==> config.mk <==
export PLATFORM = ihp-sg13g2
export DESIGN_NAME = argmax_classifier
export DESIGN_NICKNAME = d
export VERILOG_FILES = /design/src/rtl/argmax_classifier.sv
export SDC_FILE = /design/constraint.sdc
export NUM_CORES = 1
export LEC_CHECK = 0
export BUFFER_PORTS_ARGS = -buffer_cell sg13g2_buf_2
export CAP_MARGIN = 20
export CELL_PAD_IN_SITES_DETAIL_PLACEMENT = 0
export CELL_PAD_IN_SITES_GLOBAL_PLACEMENT = 1
export CORE_MARGIN = 22
export CORE_UTILIZATION = 30
export CTS_CLUSTER_DIAMETER = 120
export DETAILED_ROUTE_END_ITERATION = 12
export PLACE_DENSITY_LB_ADDON = 0.1
export SYNTH_ARGS = -nofsm -noshare
export SYNTH_HDL_FRONTEND = slang
export SYNTH_SLANG_ARGS = --single-unit
==> constraint.sdc <==
create_clock -name clk -period 1.8 [get_ports clk]
set_clock_uncertainty 0.05 [all_clocks]
set_input_delay 0.27 -clock clk [delete_from_list [all_inputs] [get_ports clk]]
set_output_delay 0.27 -clock clk [all_outputs]
set_load 0.05 [all_outputs]
==> src/rtl/argmax_classifier.sv <==
// Argmax sequencer: steps a dot-product unit through every class weight set and
// reports the index and value of the largest signed result.
module argmax_classifier #(
  parameter int VAL_SIZE    = 26,
  parameter int NUM_CLASSES = 10,
  parameter int CLASS_W     = 4,
  parameter int DP_LATENCY  = 16
) (
  input  logic                clk,
  input  logic                GlobalReset,
  input  logic                start,
  input  logic [VAL_SIZE-1:0] value_in,
  output logic                dp_clear,
  output logic [CLASS_W-1:0]  class_sel,
  output logic                busy,
  output logic                done,
  output logic [CLASS_W-1:0]  class_idx,
  output logic [VAL_SIZE-1:0] max_val
);

  localparam int WAIT_W = (DP_LATENCY > 1) ? $clog2(DP_LATENCY) : 1;
  localparam logic [CLASS_W-1:0] LAST_K    = CLASS_W'(NUM_CLASSES - 1);
  localparam logic [WAIT_W-1:0]  LAST_WAIT = WAIT_W'(DP_LATENCY - 1);

  typedef enum logic [2:0] {IDLE, CLEAR, WAIT, SAMPLE, DONE} state_e;

  state_e              state_q, state_d;
  logic [CLASS_W-1:0]  k_q, k_d;
  logic [WAIT_W-1:0]   wait_q, wait_d;
  logic [VAL_SIZE-1:0] run_max_q, run_max_d;
  logic [CLASS_W-1:0]  run_idx_q, run_idx_d;
  logic [CLASS_W-1:0]  class_idx_q, class_idx_d;
  logic [VAL_SIZE-1:0] max_val_q, max_val_d;

  logic                take_new;
  logic [VAL_SIZE-1:0] win_val;
  logic [CLASS_W-1:0]  win_idx;

  // NOTE: sequential state uses non-blocking assignments so every register
  // samples the pre-edge value of its neighbours, independent of block order.
  always_ff @(posedge clk) begin
    if (GlobalReset) begin
      state_q     <= IDLE;
      k_q         <= '0;
      wait_q      <= '0;
      run_max_q   <= '0;
      run_idx_q   <= '0;
      class_idx_q <= '0;
      max_val_q   <= '0;
    end else begin
      state_q     <= state_d;
      k_q         <= k_d;
      wait_q      <= wait_d;
      run_max_q   <= run_max_d;
      run_idx_q   <= run_idx_d;
      class_idx_q <= class_idx_d;
      max_val_q   <= max_val_d;
    end
  end

  // Class 0 always seeds the running max; strict '>' keeps the lower index on ties.
  assign take_new = (k_q == '0) || ($signed(value_in) > $signed(run_max_q));
  assign win_val  = take_new ? value_in : run_max_q;
  assign win_idx  = take_new ? k_q : run_idx_q;

  // NOTE: every signal written here gets a default first, so no path through
  // the case statement can leave one unassigned and infer a latch.
  always_comb begin
    state_d     = state_q;
    k_d         = k_q;
    wait_d      = wait_q;
    run_max_d   = run_max_q;
    run_idx_d   = run_idx_q;
    class_idx_d = class_idx_q;
    max_val_d   = max_val_q;
    dp_clear    = 1'b0;
    class_sel   = '0;
    busy        = 1'b1;
    done        = 1'b0;

    unique case (state_q)
      IDLE: begin
        busy = 1'b0;
        if (start) begin
          k_d     = '0;
          state_d = CLEAR;
        end
      end
      CLEAR: begin
        dp_clear  = 1'b1;
        class_sel = k_q;
        wait_d    = '0;
        state_d   = WAIT;
      end
      WAIT: begin
        class_sel = k_q;
        if (wait_q == LAST_WAIT) state_d = SAMPLE;
        else                     wait_d  = wait_q + WAIT_W'(1);
      end
      SAMPLE: begin
        class_sel = k_q;
        run_max_d = win_val;
        run_idx_d = win_idx;
        if (k_q == LAST_K) begin
          class_idx_d = win_idx;
          max_val_d   = win_val;
          state_d     = DONE;
        end else begin
          k_d     = k_q + CLASS_W'(1);
          state_d = CLEAR;
        end
      end
      DONE: begin
        done    = 1'b1;
        state_d = IDLE;
      end
      default: state_d = IDLE;
    endcase
  end

  assign class_idx = class_idx_q;
  assign max_val   = max_val_q;

endmodule
; ---- Word-level counts from Yosys, hierarchy flattened
; Index checks and enable logic that the tools add are counted.
[classes]
addsub = 2
n_lt_le_gt_ge = 1
eq_ne = 10
n_mux = 15
n_reduce_logical = 10
[ops]
columns = cell, n
row1 = $gt A26 B26 Y1, 1
row2 = $mux W26, 1
row3 = $mux W4, 5
row4 = $pmux W4 S2, 2
row5 = $pmux W3 S4, 1
row6 = $mux W3, 3
row7 = $add A4 B1 Y4 const B, 2
row8 = $eq A4 B4 Y1 const B, 2
row9 = $ne A2 B2 Y1 const B, 4
row10 = $eq A3 B2 Y1 const B, 2
row11 = $reduce_and A2 Y1, 3
row12 = $logic_not A4 Y1, 1
row13 = $reduce_bool A2 Y1, 2
row14 = $eq A3 B1 Y1 const B, 1
row15 = $eq A3 B3 Y1 const B, 1
row16 = $logic_not A3 Y1, 1
row17 = $mux W1, 3
row18 = $reduce_and A3 Y1, 1
row19 = $reduce_or A3 Y1, 1
row20 = $logic_or A1 B1 Y1, 1
[word_totals]
reg_bits = 71
in_bits = 29
out_inout_bits = 37
word_cells = 45

; ---- Logic depth before layout (Yosys ltp)
; Gate-level depths: netlist of the first run.
[logic_depth]
word_depth = 3
ltp_mapped = 10
depth_no_buf = 8

; ---- Worst setup path before layout of the first run
; No wires, ideal clock.
[synth_path]
path_type = input to register
startpoint = input value_in[1]
endpoint = register max_val_q[11], in the netlist max_val[11]
setup_time_ns = 0.124
t_arrival_ns = 1.493
path_slack_ns = 0.133
cell_stages = 10
path_cell_list = xor2_1 > nor3_1 > nand4_1 > nor3_2 > a221oi_1 > a221oi_1 > buf_8 > buf_16 > mux2_1 > a21oi_1
[synth_via]
elab_chain_cells = 3
[synth_rtl]
columns = item, line_no
row1 = "start, declared", 12  ; input logic [VAL_SIZE-1:0] value_in,
row2 = $gt A26 B26 Y1, 62  ; assign take_new = (k_q == '0) || ($signed(value_in) > $signed(run_max_q));
row3 = $logic_or A1 B1 Y1, 62
row4 = $mux W26, 63  ; assign win_val = take_new ? value_in : run_max_q;
row5 = "end signal, assigned", 57  ; max_val_q <= max_val_d;
row6 = "end, declared", 33  ; logic [VAL_SIZE-1:0] max_val_q, max_val_d;
; Every way passes these cells.
; A chain may end at the register's enable or synchronous reset.

; ---- Worst setup path in the final report of the first run
[layout_path]
startpoint = register run_max_q[3]
endpoint = register max_val_q[12], in the netlist max_val[12]
[layout_via]
elab_chain_cells = 3
[layout_rtl]
columns = item, line_no
row1 = "start, declared", 30  ; logic [VAL_SIZE-1:0] run_max_q, run_max_d;
row2 = "start signal, assigned", 54  ; run_max_q <= run_max_d;
row3 = $gt A26 B26 Y1, 62
row4 = $logic_or A1 B1 Y1, 62
row5 = $mux W26, 63
; Every way passes these cells.

==> metrics.md, run 1 <==
| Metric | Value |
|---|---|
| Die X | `206 um` |
| Initial antenna violation count | `0` |
| Main area contributors after synthesis | `dfrbpq_1, o21ai_1, a21oi_1` |
| Final nets | `770` |
| CTS root buffer | `buf_8` |
| DRC viols | `0` |
| Global route overflow | `0` |
| Clock network fraction of total power | `0.404` |
| Crit Path Class | `register to register` |
| Sw Share | `0.203` |
| Worst hold path type | `input port to register` |
| Worst setup SP type | `register` |
| Sequential share of the synthesized area | `0.444` |
| Mapped cell area | `7830 um2` |
| CTS Hold Bufs | `0` |
| Max_cap viols | `0` |
| Post-DP Area | `9400 um2` |
| First-pass GRT wire length | `28500 um` |
| Power per cell area | `454 nW/um2` |
| Final core occ | `0.416` |
| GRT Overall Usage | `0.0596` |
| P_leak | `988 nW` |
| Die height | `206 um` |
| Hold Crit Depth | `3` |
| Core Area | `25600 um2` |
| Rows | `42` |
| Critical Path AT | `1950 ps` |
| Fmax | `550 MHz` |
| Slew headroom | `0.908` |
| Largest area contributor in the netlist | `dfrbpq_1` |
| Num tapcells | `0` |
| CTS tree | `built` |
| Synth top area share | `0.444` |
| Post-DRT Antenna Nets | `0` |
| Most numerous cell in the Yosys netlist | `o21ai_1` |
| Dpl hpwl | `14300 um` |
| Drt first pass iters | `4` |
| CTS buffer count | `17` |
| Fin crit share | `1.01` |
| Top_reg_cell synth | `dfrbpq_1` |
| Port bufs | `65` |
| Final slew viol count | `0` |
| Peak supply drop | `11000 uV` |
| R2r worst-path depth | `11` |
| FILL cells | `1644` |
| Routed WL per cell | `24.3 um` |
| Starting Density | `0.306` |
| Fraction of layout cells with a size suffix above 1 | `0.187` |
| Fin area | `10700 um2` |
| Buffer depth of the longest clock path | `2` |
| Clock-pin slew on the worst setup and hold paths | `30 ps` |
| 1st-iter DRT viols | `134` |
| Drt total wl | `18200 um` |
| Clock period minus worst slack | `1820 ps` |
| Drt via density | `5.42` |
| Synth cell types | `31` |
| Required time worst endpoint | `1930 ps` |
| Violated checks | `max-fanout violations, negative setup slack` |
| Fin. Hold Viols | `0` |
| Seq cells post-synth | `71` |
| Avg Cell Area, Syn | `15.6 um2` |
| Status | `finished with violations` |
| Setup slack after layout | `-18.2 ps` |
| Final setup violation count | `8` |
| RSZ-0062 raised after global routing | `true` |
| Top Ports | `66` |
| Commonest cells post-synth | `o21ai_1, dfrbpq_1, a21oi_1` |
| Placer's final routability congestion estimate | `0.498` |
| Vias in the first global route | `4332` |
| Worst skew pair latency | `300 ps` |
| Flop pwr share | `0.468` |
| Worst Path Max Fanout | `8` |
| Largest net degree at the start of global routing | `17` |
| Ant. Diodes | `0` |
| CTS sink count | `71` |
| Crit end category | `register` |
| Tightest Pin Transition | `231 ps` |
| Comb pwr share | `0.128` |
| Area grow syn2layout | `36.1%` |
| Max-fanout violation count | `1` |
| Gate Count Post-Synth | `503` |
| Via count | `4055` |
| Die area | `42300 um2` |
| Pint | `3.85 mW` |
| Sw power | `0.983 mW` |
| H-tree Lvls | `4` |
| Yosys Warn Count | `1` |
cell usage in the layout (no fill, tap or decap), drive strengths merged, types with 12 or more instances in the layout:
cell type / netlist / routed
nand2b: 13 / 13
tiehi: 1 / 71
and2: 16 / 16
mux2: 19 / 19
nor3: 30 / 30
nor2b: 18 / 18
nand2: 12 / 12
buf: 39 / 205
dfrbpq: 71 / 71
a21oi: 58 / 58
nor2: 22 / 22
xnor2: 13 / 13
inv: 42 / 51
nand3b: 29 / 29
o21ai: 73 / 73
metal layers:
| metal | vias up | global-route usage | wire length (um) |
|---|---|---|---|
| Metal1 | 2202 | - | - |
| Metal2 | 1829 | 0.141 | 9550 |
| Metal3 | 24 | 0.102 | 8530 |
| Metal4 | 0 | 0 | 79 |
| Metal5 | - | 0 | 0 |
layout make-up:
type | instances | area [um2] | area share
Clock buffer | 17 | 749 | 0.0703
Clock inverter | 9 | 49.0 | 0.00459
Inverter | 42 | 232 | 0.0218
Multi-Input combinational cell | 350 | 3780 | 0.354
Sequential cell | 71 | 3480 | 0.327
Tie cell | 71 | 515 | 0.0483
Timing Repair Buffer | 188 | 1850 | 0.174
metrics by stage:
step                hold slack, ps  setup WS, ps  power [mW]  cells  setup TNS (ps)
CTS                            116         -9.56        4.85    743           -40.1
finish                         139         -18.2        4.84    748           -46.7
global route                   129          -166        5.01    748           -6380
detailed placement             250          -271        2.85    713          -10740
floorplan                      227           133        2.67    573               0
global placement               245          -221        2.85    713           -8120
path summary, 6_finish.rpt:
path,slack (ps),startpoint,end
max,-20,run_max_q[3],max_val[12]
min,140,value_in[3],run_max_q[3]
max reg2reg,-20,run_max_q[3],max_val[12]
min reg2reg,260,run_idx_q[1],run_idx_q[1]
cell families (layout without fill, tap and decap cells):
| kind of cell | after synthesis | in the layout | synth area share |
|---|---|---|---|
| buffers and inverters | 81 | 256 | 0.0920 |
| multiplexers | 19 | 19 | 0.0440 |
| XOR/XNOR | 23 | 23 | 0.0426 |
| AO/OA/AOI/OAI | 144 | 144 | 0.173 |
| flip-flops | 71 | 71 | 0.444 |
| other | 1 | 71 | 0.000927 |
| AND/OR/NAND/NOR | 164 | 164 | 0.203 |
worst max-delay path, cell delays in order, from the launching register on:
cell      delay (ps)
dfrbpq_2         190
inv_2             30
a221oi_1         140
buf_2            120
nand4_1          150
nor3_2           110
a221oi_1         110
a221oi_1         220
buf_4            200
buf_1             90
mux2_2           210
a21oi_2           70
sequential cells by signal, indices dropped and copies added (netlist names):
| name | count |
|---|---|
| wait_q | 4 |
| state_q | 3 |
| max_val | 26 |
| k_q | 4 |
| run_idx_q | 4 |
| class_idx | 4 |
| run_max_q | 26 |
what timing repair did:
action | CTS | global route
gates resized for setup | 19 | 32
pin swaps | 17 | 20
endpoints found under the setup margin | 50 | 56
setup buffers | 5 | 5
power by group through the flow:
stage | Combinational [mW] | Clock, mW | Sequential (mW)
after detailed placement | 0.563 | 0 | 2.28
after global routing | 0.687 | 2.05 | 2.27
after CTS | 0.591 | 1.99 | 2.27
after global placement | 0.562 | 0 | 2.28
final | 0.620 | 1.95 | 2.27
after floorplan | 0.406 | 0 | 2.27
Note: power is estimated with default switching activity, not from simulation.
==> run 2: changes to the inputs <==
--- a/config.mk
+++ b/config.mk
@@ -14,6 +14,7 @@
 export CTS_CLUSTER_DIAMETER = 120
 export DETAILED_ROUTE_END_ITERATION = 12
 export PLACE_DENSITY_LB_ADDON = 0.1
+export SETUP_SLACK_MARGIN = 0.1
 export SYNTH_ARGS = -nofsm -noshare
 export SYNTH_HDL_FRONTEND = slang
 export SYNTH_SLANG_ARGS = --single-unit
==> metrics.md, run 2 (same netlist as run 1, synthesis figures left out) <==
| Metric | Value |
|---|---|
| Status | `finished with violations` |
| Violated checks | `max-fanout violations, negative setup slack` |
| Final slew viol count | `0 (unchanged)` |
| Placed cells | `713 (unchanged)` |
| Initial antenna violation count | `0 (unchanged)` |
| Die X | `206 um (unchanged)` |
| Power Total | `4.84 mW (+0.12%)` |
| CTS root buffer | `buf_8` |
| Pre-CTS setup slack | `-271 ps (unchanged)` |
| Rows | `42 (unchanged)` |
| Sum Neg Setup Slack | `-55.8 ps (-9.13 ps)` |
| Max-fanout violation count | `1 (unchanged)` |
| 1st-iter DRT viols | `133 (-0.75%)` |
| R2r worst-path depth | `11 (unchanged)` |
| Fin cells | `752 (+0.53%)` |
| Worst R2R Start | `run_max_q[3]` |
| Worst setup SP type | `register` |
| Setup slack after layout | `-15.8 ps (+2.41 ps)` |
| Die height | `206 um (unchanged)` |
| First-pass GRT wire length | `28800 um (+0.96%)` |
| Clock-pin slew on the worst setup and hold paths | `30 ps (about the same)` |
| Buffer depth of the longest clock path | `2 (unchanged)` |
| Crit Path Class | `register to register` |
| Worst Path Max Fanout | `8 (unchanged)` |
| Vias in the first global route | `4356 (+0.55%)` |
| Crit path capture | `max_val[6]` |
| Worst hold path type | `input port to register` |
| Drt via density | `5.41 (-0.29%)` |
| DRC viols | `0 (unchanged)` |
| Reg2reg setup slack | `-20 ps (about the same)` |
| Fin crit share | `1.01 (-0.00134)` |
| Commonest non-fill, non-tap cell in the layout | `buf_1` |
| Top Ports | `66 (unchanged)` |
| Worst skew pair latency | `300 ps (about the same)` |
| Core Area | `25600 um2 (unchanged)` |
| Final nets | `774 (+0.52%)` |
| H-tree Lvls | `4 (unchanged)` |
| Tightest Pin Transition | `242 ps (+11.0 ps)` |
| CP Launch Point | `run_max_q[3]` |
| Power per cell area | `450 nW/um2 (-0.73%)` |
| Fmax | `551 MHz (+0.13%)` |
| Clock period minus worst slack | `1820 ps (-2.41 ps)` |
| Drt total wl | `18200 um (+0.14%)` |
| P_leak | `983 nW (-0.52%)` |
| Routed WL per cell | `24.2 um (-0.39%)` |
| Largest net degree at the start of global routing | `17 (unchanged)` |
| Max_cap viols | `0 (unchanged)` |
| Num tapcells | `0 (unchanged)` |
| CTS tree | `built` |
| Final setup violation count | `10 (+2)` |
| Global route overflow | `0 (unchanged)` |
| Critical Path AT | `1950 ps (about the same)` |
| Slew headroom | `0.904 (-0.00440)` |
| Ant. Diodes | `0 (unchanged)` |
| Area grow syn2layout | `37.3%` |
| CTS Hold Bufs | `0 (unchanged)` |
| Drt first pass iters | `4 (unchanged)` |
| Die area | `42300 um2 (unchanged)` |
| Required time worst endpoint | `1930 ps (about the same)` |
| Via count | `4065 (+0.25%)` |
| FILL cells | `1644 (unchanged)` |
| Starting Density | `0.306 (unchanged)` |
| CTS sink count | `71 (unchanged)` |
| RSZ-0062 raised after global routing | `true` |
| CTS buffer count | `17 (unchanged)` |
| Peak supply drop | `11000 uV (-0.69%)` |
| Fraction of layout cells with a size suffix above 1 | `0.197 (+0.00964)` |
| Dpl hpwl | `14300 um (unchanged)` |
| Crit end category | `register` |
| Most frequent cells in the layout | `buf_1, buf_2, o21ai_1` |
| GRT Overall Usage | `0.0601 (+0.000461)` |
| Fin. Hold Viols | `0 (unchanged)` |
| Capture point of the worst reg-to-reg path | `max_val[6]` |
| Post-DRT Antenna Nets | `0 (unchanged)` |
| Port bufs | `65 (unchanged)` |
| Placer's final routability congestion estimate | `0.498 (unchanged)` |
## run 2: cell type report
cell class | instances | area [um2] | share of cell area
clock buffer | 17 | 749 | 0.0697
clock inverter | 9 | 49.0 | 0.00456
inverter | 42 | 232 | 0.0216
multi-input combinational | 350 | 3790 | 0.353
sequential | 71 | 3490 | 0.324
tie | 71 | 515 | 0.0479
timing repair buffer | 192 | 1930 | 0.179
## run 2: stage by stage
stage	cell area, um2	hold WS, ps	utilization
after floorplan	8340	227	-
after global placement	9400	245	0.367
after detailed placement	9400	250	0.367
after CTS	10500	116	0.411
after global routing	10800	132	0.420
final	10800	140	0.420
## run 2: routing by layer
layer   track usage  wire length (um)  vias up  share of wire
Metal1            -                 -     2210              -
Metal3        0.102              8530       24           0.47
Metal2        0.142              9540     1831           0.52
Metal4            0               107        0         0.0059
Metal5            0                 0        -              0
## run 2: worst min-delay path by stage
| stage | start | to | cells after the start | slack [ps] |
|---|---|---|---|---|
| CTS | value_in[3] | run_max_q[3] | 3 | 120 |
| global placement | class_idx[1] | class_idx[1] | 2 | 240 |
| finish | value_in[3] | run_max_q[3] | 3 | 140 |
| floorplan | wait_q[2] | wait_q[2] | 1 | 230 |
| global route | value_in[0] | run_max_q[0] | 3 | 130 |
| detailed placement | class_idx[1] | class_idx[1] | 2 | 250 |
## run 2: power breakdown
group	internal (mW)	switching, mW
logic	0.292	0.338
clock network	1.34	0.600
registers	2.23	0.0412
total	3.86	0.980
## run 2: critical path: stages, from the launching register on
cell and delay, ps:
dfrbpq_2 190, inv_2 30, a221oi_1 130, buf_2 120, nand4_1 160, nor3_2 120, a221oi_1 110, a221oi_1 220
buf_4 210, buf_8 110, mux2_1 170, a21oi_2 70
## run 2: what timing repair did
item                                    CTS  global route
resized for setup                        38            22
setup buffers                            10             3
gates cloned                              0             0
endpoints found under the setup margin   58            60
pin swaps                                36            16
==> run 3: changes to the inputs <==
==> constraint.sdc (replaced) <==
create_clock -name clk -period 2.3 [get_ports clk]
set_clock_uncertainty 0.05 [all_clocks]
set_input_delay 0.345 -clock clk [delete_from_list [all_inputs] [get_ports clk]]
set_output_delay 0.345 -clock clk [all_outputs]
set_load 0.05 [all_outputs]
==> metrics.md, run 3 (same netlist as run 1, synthesis figures left out) <==
| Metric | Value |
|---|---|
| Drt first pass iters | `4 (unchanged)` |
| Crit Path Class | `register to register` |
| DRC viols | `0 (unchanged)` |
| Crit end category | `register` |
| Buffer depth of the longest clock path | `2 (unchanged)` |
| Global route overflow | `0 (unchanged)` |
| CTS root buffer | `buf_8` |
| Clock network fraction of total power | `0.410 (+0.008)` |
| RSZ-0062 raised after global routing | `false` |
| Final setup violation count | `0 (-10)` |
| Status | `finished with violations` |
| Placed cells | `652 (-8.6%)` |
| Sum Neg Setup Slack | `0 ps (+55.8 ps)` |
| Placer's final routability congestion estimate | `0.499 (+0.14%)` |
| Dpl hpwl | `13800 um (-3.4%)` |
| Area grow syn2layout | `23.2%` |
| P_leak | `1030 nW (+5.2%)` |
| Max_cap viols | `0 (unchanged)` |
| Flop pwr share | `0.483 (+0.015)` |
| Clock period minus worst slack | `1940 ps (+122 ps)` |
| Worst skew pair latency | `300 ps (about the same)` |
| Slew headroom | `0.874 (-0.0300)` |
| Vias in the first global route | `4099 (-5.9%)` |
| Worst setup SP type | `register` |
| Initial antenna violation count | `0 (unchanged)` |
| Rows | `42 (unchanged)` |
| Post-DRT Antenna Nets | `0 (unchanged)` |
| Sw power | `0.733 mW (-25%)` |
| CP Cell Sequence | `inv_2, a221oi_1, nand4_1, nor3_2, a221oi_1, a221oi_1, buf_2, buf_2, buf_1, nor3_1, nor3_1` |
| Peak supply drop | `5760 uV (-47%)` |
| Comb pwr share | `0.107 (-0.023)` |
| Worst Path Max Fanout | `7 (-1)` |
| Via count | `3755 (-7.6%)` |
| Fmax | `516 MHz (-6.3%)` |
| Die area | `42300 um2 (unchanged)` |
| Top Ports | `66 (unchanged)` |
| 1st-iter DRT viols | `167 (+26%)` |
| Fin crit share | `0.843 (-0.166)` |
| Reg2reg setup slack | `360 ps (+380 ps)` |
| Largest net degree at the start of global routing | `17 (unchanged)` |
| Commonest non-fill, non-tap cell in the layout | `o21ai_1` |
| CTS buffer count | `17 (unchanged)` |
| Die X | `206 um (unchanged)` |
| Fin. Hold Viols | `0 (unchanged)` |
| Tightest Pin Transition | `317 ps (+75.2 ps)` |
| Power Total | `3.68 mW (-24%)` |
| Port bufs | `65 (unchanged)` |
| CP max-delay cell | `dfrbpq_1` |
| CTS Hold Bufs | `0 (unchanged)` |
| Power per cell area | `381 nW/um2 (-15%)` |
| CP max stage delay | `220 ps (about the same)` |
| Final slew viol count | `0 (unchanged)` |
| Pint | `2.95 mW (-24%)` |
| CTS tree | `built` |
| Ant. Diodes | `0 (unchanged)` |
| Violated checks | `max-fanout violations` |
| Routed WL per cell | `25.9 um (+7.1%)` |
| Num tapcells | `0 (unchanged)` |
| H-tree Lvls | `4 (unchanged)` |
| CTS sink count | `71 (unchanged)` |
| FILL cells | `1680 (+2.2%)` |
| Critical Path AT | `2050 ps (+100 ps)` |
| Fin cells | `678 (-9.8%)` |
| Fraction of layout cells with a size suffix above 1 | `0.137 (-0.0596)` |
| Max-fanout violation count | `1 (unchanged)` |
| # Post-CTS Setup Buffers | `0 (-10)` |
| Worst hold path type | `input port to register` |
| First-pass GRT wire length | `27800 um (-3.6%)` |
| Starting Density | `0.306 (unchanged)` |
| Drt via density | `5.54 (+2.5%)` |
| Required time worst endpoint | `2420 ps (+490 ps)` |
| Final nets | `700 (-9.6%)` |
| Drt total wl | `17600 um (-3.5%)` |
| Clock-pin slew on the worst setup and hold paths | `30 ps (about the same)` |
| Sw Share | `0.199 (-0.00325)` |
| Most frequent cells in the layout | `o21ai_1, dfrbpq_1, tiehi, buf_2, a21oi_1` |
| GRT Overall Usage | `0.0587 (-0.00136)` |
| Core Area | `25600 um2 (unchanged)` |
| Crit path top cell by count | `a221oi_1` |
| Die height | `206 um (unchanged)` |
## run 3: cell types whose count changed in the layout (fill, tap and decap cells not counted), moves of 4 or more
cell | before | now
a21oi_2 | 6 | 0
a21oi_1 | 52 | 58
mux2_2 | 4 | 0
nor3_1 | 15 | 28
mux2_1 | 15 | 19
buf_8 | 10 | 1
nor3_2 | 15 | 2
buf_1 | 96 | 46
buf_16 | 22 | 16
buf_2 | 79 | 71
dfrbpq_1 | 67 | 71
dfrbpq_2 | 4 | 0
## run 3: what timing repair did
| action | 4_1_cts | 5_1_grt |
|---|---|---|
| endpoints found under the setup margin | 0 | 1 |
| hold endpoints to repair | 0 | 0 |
| gates resized for setup | 0 | 1 |
## run 3: final timing paths
check	start	end	cells after the start
setup / recovery	run_max_q[3]	max_val[17]	11
hold / removal	value_in[24]	run_max_q[24]	3
setup reg to reg	run_max_q[3]	max_val[17]	11
hold reg to reg	wait_q[2]	wait_q[2]	1
## run 3: final cells by class
class / count / area (um2) / share of cell area
inverters: 42 / 230 / 0.0239
clock inverters: 9 / 49.0 / 0.00508
flip-flops and latches: 71 / 3480 / 0.360
repair buffers: 118 / 992 / 0.103
tie cells: 71 / 515 / 0.0534
multi-input cells: 350 / 3630 / 0.377
clock buffers: 17 / 749 / 0.0777
## run 3: worst max-delay path: cells and delay by family (launching register included)
family	cells	cell delay, ps
AND/OR/NAND/NOR	4	530
AO/OA/AOI/OAI	3	520
buffers and inverters	4	500
flip-flops	1	220
## run 3: metal layers
metal,global-route usage,wire length [um],vias to the layer above
Metal1,-,-,2067
Metal2,0.138,8960,1673
Metal3,0.101,8540,15
Metal4,0,55,0
Metal5,0,0,-
## run 3: power groups by stage
stage,Clock (mW),Combinational (mW),Sequential (mW)
2_1_floorplan,0,0.318,1.78
3_3_place_gp,0,0.395,1.79
3_5_place_dp,0,0.394,1.79
4_1_cts,1.55,0.396,1.78
5_1_grt,1.60,0.441,1.78
6_report,1.51,0.393,1.78
## run 3: stage by stage
stage	worst slack [ps]	hold slack, ps	area, um2	util
2_1_floorplan	558	227	8340	-
3_3_place_gp	140	245	8840	0.345
3_5_place_dp	123	255	8840	0.345
4_1_cts	286	177	9640	0.377
5_1_grt	118	188	9650	0.377
6_report	362	199	9650	0.377
